[src/rtl/ds_sample_feeder.sv]
// Sample FIFO and pulse-rate pacer feeding the delta-sigma modulator input.
// One sample is released every rate_div+1 completed PWM pulses; underrun/overflow are sticky.
module ds_sample_feeder #(
    parameter int DEPTH    = 8,
    parameter int WIDTH    = 16,
    parameter int DIV_BITS = 8
) (
    input  logic                       clk,
    input  logic                       reset,
    input  logic                       wr_valid,
    input  logic [WIDTH-1:0]           wr_data,
    output logic                       wr_ready,
    input  logic                       flush,
    input  logic                       enable,
    input  logic                       pulse_done,
    input  logic [DIV_BITS-1:0]        rate_div,
    input  logic                       underrun_mode,
    input  logic                       clear_flags,
    output logic [WIDTH-1:0]           sample_out,
    output logic                       sample_strobe,
    output logic [$clog2(DEPTH):0]     level,
    output logic                       underrun_flag,
    output logic                       overflow_flag
);
    localparam int AW = $clog2(DEPTH);
    localparam logic [WIDTH-1:0] MIDSCALE = {1'b1, {(WIDTH-1){1'b0}}};

    logic [WIDTH-1:0]    mem [DEPTH];
    logic [AW:0]         wptr, rptr;
    logic [DIV_BITS-1:0] div_cnt;
    logic                full, empty, tick, push, pop, underrun, overflow;

    assign empty    = (wptr == rptr);
    assign full     = (wptr[AW] != rptr[AW]) && (wptr[AW-1:0] == rptr[AW-1:0]);
    assign level    = wptr - rptr;
    assign wr_ready = !full;

    assign tick     = enable && pulse_done && (div_cnt == '0);
    assign push     = wr_valid && !full && !flush;
    // A flush empties the FIFO this cycle, so a coincident tick must underrun.
    assign pop      = tick && !empty && !flush;
    assign underrun = tick && (empty || flush);
    assign overflow = wr_valid && full;

    always_ff @(posedge clk) begin
        if (push)
            mem[wptr[AW-1:0]] <= wr_data;
    end

    always_ff @(posedge clk) begin
        if (reset) begin
            wptr <= '0;
            rptr <= '0;
        end else begin
            if (push)
                wptr <= wptr + 1'b1;
            if (flush)
                rptr <= wptr;
            else if (pop)
                rptr <= rptr + 1'b1;
        end
    end

    always_ff @(posedge clk) begin
        if (reset)
            div_cnt <= '0;
        else if (!enable)
            div_cnt <= '0;
        else if (pulse_done)
            div_cnt <= (div_cnt == '0) ? rate_div : div_cnt - 1'b1;
    end

    always_ff @(posedge clk) begin
        if (reset) begin
            sample_out    <= MIDSCALE;
            sample_strobe <= 1'b0;
        end else begin
            sample_strobe <= tick;
            if (pop)
                sample_out <= mem[rptr[AW-1:0]];
            else if (underrun && underrun_mode)
                sample_out <= MIDSCALE;
        end
    end

    // Set events take priority over a same-cycle clear.
    always_ff @(posedge clk) begin
        if (reset) begin
            underrun_flag <= 1'b0;
            overflow_flag <= 1'b0;
        end else begin
            if (underrun)
                underrun_flag <= 1'b1;
            else if (clear_flags)
                underrun_flag <= 1'b0;
            if (overflow)
                overflow_flag <= 1'b1;
            else if (clear_flags)
                overflow_flag <= 1'b0;
        end
    end
endmodule

[config.mk]
export PLATFORM = asap7
export DESIGN_NAME = ds_sample_feeder
export DESIGN_NICKNAME = d
export VERILOG_FILES = /design/src/rtl/ds_sample_feeder.sv
export SDC_FILE = /design/constraint.sdc
export NUM_CORES = 1
export LEC_CHECK = 0
export BUFFER_PORTS_ARGS = -buffer_cell BUFx4_ASAP7_75t_R
export CORE_ASPECT_RATIO = 1.2
export CORE_MARGIN = 1
export CORE_UTILIZATION = 55
export CORNER = TC
export DETAILED_ROUTE_END_ITERATION = 6
export PLACE_DENSITY = 0.73
export SKIP_CTS_REPAIR_TIMING = 1
export SYNTH_ARGS = -nofsm -noshare
export SYNTH_HDL_FRONTEND = slang
export SYNTH_SLANG_ARGS = --single-unit
export TNS_END_PERCENT = 100
[constraint.sdc]
# times in ps, capacitances in fF
create_clock -name clk -period 365 [get_ports clk]
set_clock_uncertainty 15 [all_clocks]
set_input_delay 54.75 -clock clk [delete_from_list [all_inputs] [get_ports clk]]
set_output_delay 54.75 -clock clk [all_outputs]
set_load 1 [all_outputs]
==> impl_metrics.csv, run 1 <==
group,metric,value,unit
drt,wl_m4,137,um
synthesis,syn_avg_cell_area,0.130,um2
place,dp_cells,993,
critical_path,critical_path.startpoint_type,"flop",
final_layout,fin_area,128,um2
synthesis,netlist_area,111,um2
drt,drc,0,
sta,max_slew_margin,46.4,%
sta,setup_ws,-24.9,ps
status,status,"complete, but fails checks",
global_routing,grt_start_max_net_pins,71,
place,post-dp-hpwl,1470,um
sta,hold_viol,0,
clocking,cts_num_sinks,166,
sta,timing.setup.tns,-55.0,ps
critical_path,crit_arrival,320,ps
synthesis,synthCells,854,
min_path,hold_path.startpoint,"wr_data[9]",
critical_path,crit_chain,"BUFx3 -> INVx2 -> AND2x4 -> FAx1 -> FAx1 -> INVx1 -> BUFx4f",
pwr,peakVddDrop,0.00442,V
synthesis,synthDistinctLibCells,35,
global_routing,grt_overflow_total,0,
drt,drt-m2-wl,802,um
drt,m3_length,1220,um
global_routing,first_global_vias,7062,
sta,max_slew.worst_pin.slew,172,ps
final_layout,diodes,0,
final_layout,utilization,64.2,%
final_layout,drive_gt1_share,30.9,%
floorplanning,die_x,15.0,um
drt,wirelength,2200,um
synthesis,synth_top_cells_by_count,"DFFHQNx1 (166), NOR2x1 (121), NAND2x1 (119)",
clocking,cts_root_buf,"BUFx4",
pwr,p_leak,122,nW
final_layout,fin_nets,964,
critical_path,crit_fanout,4,
pwr,p_total,1.44,mW
status,violations,"setup timing",
global_routing,grt_pass1_wl,3480,um
sta,finalMaxSlewViolations,0,
critical_path,worstReg2RegEnd,"mem[2][5]$_DFFE_PP_",
sta,fmax,2.56,GHz
drt,first_iter_violations,244,
critical_path,required,295,ps
synthesis,synth_nets,888,
drt,routed_via_density,7.21,
critical_path,critPathLaunch,"rptr[0]$_SDFFE_PP0P_",
drt,via_count,7620,
sta,fin_crit,390,ps
floorplanning,die_h,17.6,um
critical_path,crit_type,"flop to output pin",
sta,setup_violations,3,
synthesis,ys.flop_type,"DFFHQNx1",
drt,dr.pass1.iters,4,
synthesis,synth_top_area_cell,"DFFHQNx1",
place,dpl_cell_area,118,um2
global_routing,grt_use_total,10.3,%
synthesis,synthTopCellsByArea,"DFFHQNx1 (44%), NOR2x1 (9.5%), NAND2x1 (9.4%), AO21x1 (6.9%), OA211x2 (4.2%)",
clocking,clock_latency,88,ps
clocking,clockBufferDepth,2,
floorplanning,coreArea,199,um2
final_layout,syn_to_final_growth,14.6,%
final_layout,final_cells,1057,
synthesis,yosysMostFrequentCell,"DFFHQNx1",
final_layout,n_fill_cell,1004,
drt,wl_per_cell,2.08,um
place,port_buffers,55,
critical_path,endpoint,"level[2]",
critical_path,reg2reg_from,"rptr[0]$_SDFFE_PP0P_",
floorplanning,die_area,263,um2
critical_path,r2r_setup_slack,34,ps
floorplanning,ios,56,
synthesis,ys_seq_area_share,43.5,%
floorplanning,rows,57,
job,maxCapViolations,0,
floorplanning,initial_core_util,56.0,%
critical_path,max_stage_delay,58,ps
critical_path,reg2regPathDepth,9,
place,gp_congestion,0.557,
synthesis,synthArstFlopShare,0,%
pwr,cellPowerDensity,11300,nW/um2
critical_path,path_common_cell,"FAx1",
clocking,numCtsBuffers,17,
min_path,hold_class,"input port to flop",
synthesis,synth_seq_cells,166,
critical_path,critPathCaptureType,"output pin",
sta,rsz0062_at_grt,"true",
synthesis,yosysTopAreaCellShare,43.5,%
clocking,path_clk_slew,21,ps
sta,finalCritPeriodShare,107,%
synthesis,ys_warn_count,1,
critical_path,cp_slowest_cell,"DFFHQNx1",
clocking,htree_num_levels,4,
clocking,cts_tree,"built",
drt,ant_nets,0,
-- kinds of logic after synthesis --
kind of cell               share of synthesized area [%]
AOI/OAI and AO/OA                                   20.7
xor gates and xnor gates                            1.61
adders and majority gates                          0.367
buffers and inverters                               7.42
DFF                                                 43.5
and+or+nand+nor                                     26.4
-- metal layers --
layer	part of all wire (%)	track usage, %
M2	36	21.1
M3	55	23.8
M4	6.2	2.22
M5	1.9	2.12
M6	0	0
M7	0	0
-- cell usage in the layout, fill, tap and decap left out, types with 3 or more instances in the layout --
cell | Yosys | layout
AO21x1 | 88 | 88
AOI21x1 | 3 | 3
BUFx4 | 0 | 53
OA21x2 | 29 | 29
AO33x2 | 15 | 15
OR3x1 | 22 | 22
BUFx6f | 9 | 7
CKINVDCx6p67 | 0 | 4
XNOR2x2 | 7 | 7
AO32x1 | 16 | 16
INVx1 | 69 | 66
AND2x2 | 12 | 11
INVx2 | 1 | 4
NOR2x1 | 121 | 121
BUFx3 | 15 | 32
BUFx2 | 35 | 23
AND4x1 | 26 | 26
AO21x2 | 27 | 27
AND3x1 | 13 | 13
DFFHQNx1 | 166 | 165
INVx5 | 0 | 3
OA211x2 | 40 | 40
NAND2x1 | 119 | 119
BUFx10 | 0 | 17
-- per-stage QoR --
step	setup WS (ps)	hold WS, ps
2_1_floorplan	57.0	35.2
3_3_place_gp	37.0	36.7
3_5_place_dp	33.8	38.7
4_1_cts	-58.3	-13.8
5_1_grt	-40.2	0.714
6_report	-24.9	2.85
-- final cells by class --
| class | instances | area [um2] | area share, % |
|---|---|---|---|
| Timing Repair Buffer | 116 | 11.2 | 8.77 |
| Clock inverter | 13 | 2.80 | 2.20 |
| Tap cell | 114 | 3.32 | 2.61 |
| Inverter | 70 | 3.12 | 2.45 |
| Sequential cell | 166 | 48.4 | 38.0 |
| Multi-Input combinational cell | 559 | 54.6 | 42.9 |
| Clock buffer | 19 | 4.01 | 3.14 |
-- worst max-delay path, delay by kind of cell (launching register included) --
| kind | cells | cell delay (ps) |
|---|---|---|
| buffers and inverters | 4 | 73 |
| adder cells (fa/ha/maj) | 2 | 83 |
| AND/OR/NAND/NOR | 1 | 20 |
| flip-flops | 1 | 58 |
-- registers in the layout, indices dropped and copies added, names as in the netlist, named ones only --
| signal | flops |
|---|---|
| div_cnt | 8 |
| mem | 128 |
| overflow_flag | 1 |
| rptr | 4 |
| sample_out | 16 |
| sample_strobe | 1 |
| underrun_flag | 1 |
| wptr | 4 |
-- worst min-delay path by stage --
stage / depth (start not counted) / to / slack (ps)
3_3_place_gp: 1 / mem[3][15]$_DFFE_PP_ / 37
6_report: 3 / mem[0][9]$_DFFE_PP_ / 3
4_1_cts: 3 / overflow_flag$_SDFFE_PP0P_ / -14
3_5_place_dp: 1 / mem[3][15]$_DFFE_PP_ / 39
2_1_floorplan: 1 / mem[3][15]$_DFFE_PP_ / 35
5_1_grt: 3 / mem[0][9]$_DFFE_PP_ / 0.7
-- report_power, final --
part	switching (mW)	internal (mW)	total, mW
Sequential	0.0538	0.648	0.702
Clock	0.242	0.257	0.498
Combinational	0.0996	0.141	0.241
Total	0.395	1.05	1.44
Power figures use the tool's default switching activity.
==> run 2: changes to the inputs <==
--- a/config.mk
+++ b/config.mk
@@ -7,11 +7,10 @@
 export LEC_CHECK = 0
 export BUFFER_PORTS_ARGS = -buffer_cell BUFx4_ASAP7_75t_R
 export CORE_ASPECT_RATIO = 1.2
-export CORE_MARGIN = 1
 export CORE_UTILIZATION = 55
 export CORNER = TC
 export DETAILED_ROUTE_END_ITERATION = 6
-export PLACE_DENSITY = 0.73
+export PLACE_DENSITY = 0.75
 export SKIP_CTS_REPAIR_TIMING = 1
 export SYNTH_ARGS = -nofsm -noshare
 export SYNTH_HDL_FRONTEND = slang
==> impl_metrics.csv, run 2 (synthesized netlist as in run 1, its figures left out) <==
group,metric,value,unit
status,status,"complete, but fails checks",
status,violations,"setup timing",
critical_path,crit_type,"flop to output pin",
place,port_buffers,55,
critical_path,crit_fanout,3,
critical_path,crit_chain,"INVx1 -> AND2x2 -> FAx1 -> FAx1 -> XNOR2x2 -> BUFx4f",
final_layout,utilization,62.9,%
final_layout,fin_area,125,um2
global_routing,grt_start_max_net_pins,71,
floorplanning,coreArea,199,um2
sta,fin_crit,379,ps
final_layout,largest_reg_flops,128,
floorplanning,initial_core_util,56.0,%
critical_path,r2r_setup_slack,11,ps
global_routing,first_global_vias,7012,
place,dpl_cell_area,118,um2
critical_path,crit_arrival,309,ps
critical_path,crit_buf_inv,2,
drt,dr.pass1.iters,3,
clocking,cts_root_buf,"BUFx4",
job,maxCapViolations,0,
critical_path,reg2regPathDepth,9,
clocking,cts_tree,"built",
final_layout,regArea,48.4,um2
final_layout,final_common_cell,"DFFHQNx1",
floorplanning,die_h,17.6,um
clocking,clock_latency,86,ps
drt,wl_per_cell,2.03,um
place,place_ws,28.6,ps
sta,max_slew_margin,55.0,%
clocking,numCtsBuffers,17,
final_layout,fin_nets,957,
final_layout,n_fill_cell,982,
drt,wirelength,2130,um
critical_path,critPathCaptureType,"output pin",
floorplanning,ios,56,
final_layout,layout_common_cells,"DFFHQNx1 (164), NOR2x1 (121), NAND2x1 (119)",
sta,finalCritPeriodShare,104,%
clocking,path_clk_slew,16,ps
critical_path,cp_slowest_cell,"DFFHQNx1",
global_routing,busiest_layer,"M3",
sta,fmax,2.64,GHz
final_layout,final_cells,1048,
clocking,cts_num_sinks,166,
global_routing,grt_pass1_wl,3380,um
place,gp_congestion,0.558,
pwr,p_total,1.38,mW
clocking,htree_num_levels,4,
floorplanning,rows,57,
place,post-dp-hpwl,1470,um
place,dp_cells,992,
critical_path,path_common_cell,"FAx1",
sta,hold_viol,0,
final_layout,multi_input_area,54.6,um2
drt,ant_nets,0,
pwr,peakVddDrop,0.00362,V
min_path,hold_class,"input port to flop",
sta,rsz0062_at_grt,"true",
sta,setup_violations,2,
clocking,clockBufferDepth,2,
sta,max_slew.worst_pin.slew,144,ps
pwr,cellPowerDensity,11100,nW/um2
critical_path,crit_family,"adder cells",
sta,setup_ws,-14.0,ps
floorplanning,die_area,263,um2
global_routing,grt.m3_usage,22.3,%
drt,routed_via_density,7.16,
floorplanning,die_x,15.0,um
drt,first_iter_violations,259,
global_routing,use_m4,2.28,%
final_layout,diodes,0,
global_routing,grt_use_total,9.94,%
drt,via_count,7503,
sta,finalMaxSlewViolations,0,
min_path,whs_path_depth,4,
final_layout,drive_gt1_share,30.2,%
critical_path,required,295,ps
pwr,p_leak,119,nW
critical_path,critical_path.startpoint_type,"flop",
global_routing,grt_use_m2,21.3,%
global_routing,grt_overflow_total,0,
critical_path,max_stage_delay,61,ps
drt,drc,0,
final_layout,syn_to_final_growth,12.2,%
critical_path,cp.depth,6,
run 2: area by class of cell:
class	count	share of cell area, %
multi-input combinational	559	43.7
sequential	166	38.8
timing repair buffer	109	8.34
clock buffer	21	3.18
tap	114	2.66
inverter	70	2.49
clock inverter	9	0.829
run 2: worst paths after layout:
path                         from                         end
max          rptr[0]$_SDFFE_PP0P_                    level[3]
min                   clear_flags  overflow_flag$_SDFFE_PP0P_
max reg2reg  rptr[0]$_SDFFE_PP0P_        mem[2][10]$_DFFE_PP_
min reg2reg  mem[3][15]$_DFFE_PP_        mem[3][15]$_DFFE_PP_
run 2: metrics by stage:
step | TNS, ps | hold slack [ps]
after floorplan | 0 | 35.2
after global placement | 0 | 36.7
after detailed placement | 0 | 37.5
after CTS | -85.3 | -13.3
after global routing | -61.3 | 0.460
final | -27.3 | 4.52
run 2: per-layer routing:
metal	wire length, um	share of wire [%]
M2	804	38
M3	1150	54
M4	133	6.2
M5	37	1.7
M6	0	0
M7	0	0
run 2: worst reg2reg max path, delay by kind of cell (launching register included):
family	cells	stage delay, ps
simple gates	3	120
flops	1	62
buf+inv	4	100
compound gates	1	19
xor+xnor	1	25
run 2: where the power goes:
group | switching (mW) | leakage [nW] | total, mW | internal (mW)
registers | 0.0540 | 36.6 | 0.704 | 0.650
clock network | 0.207 | 6.84 | 0.441 | 0.235
logic | 0.0990 | 75.7 | 0.238 | 0.139
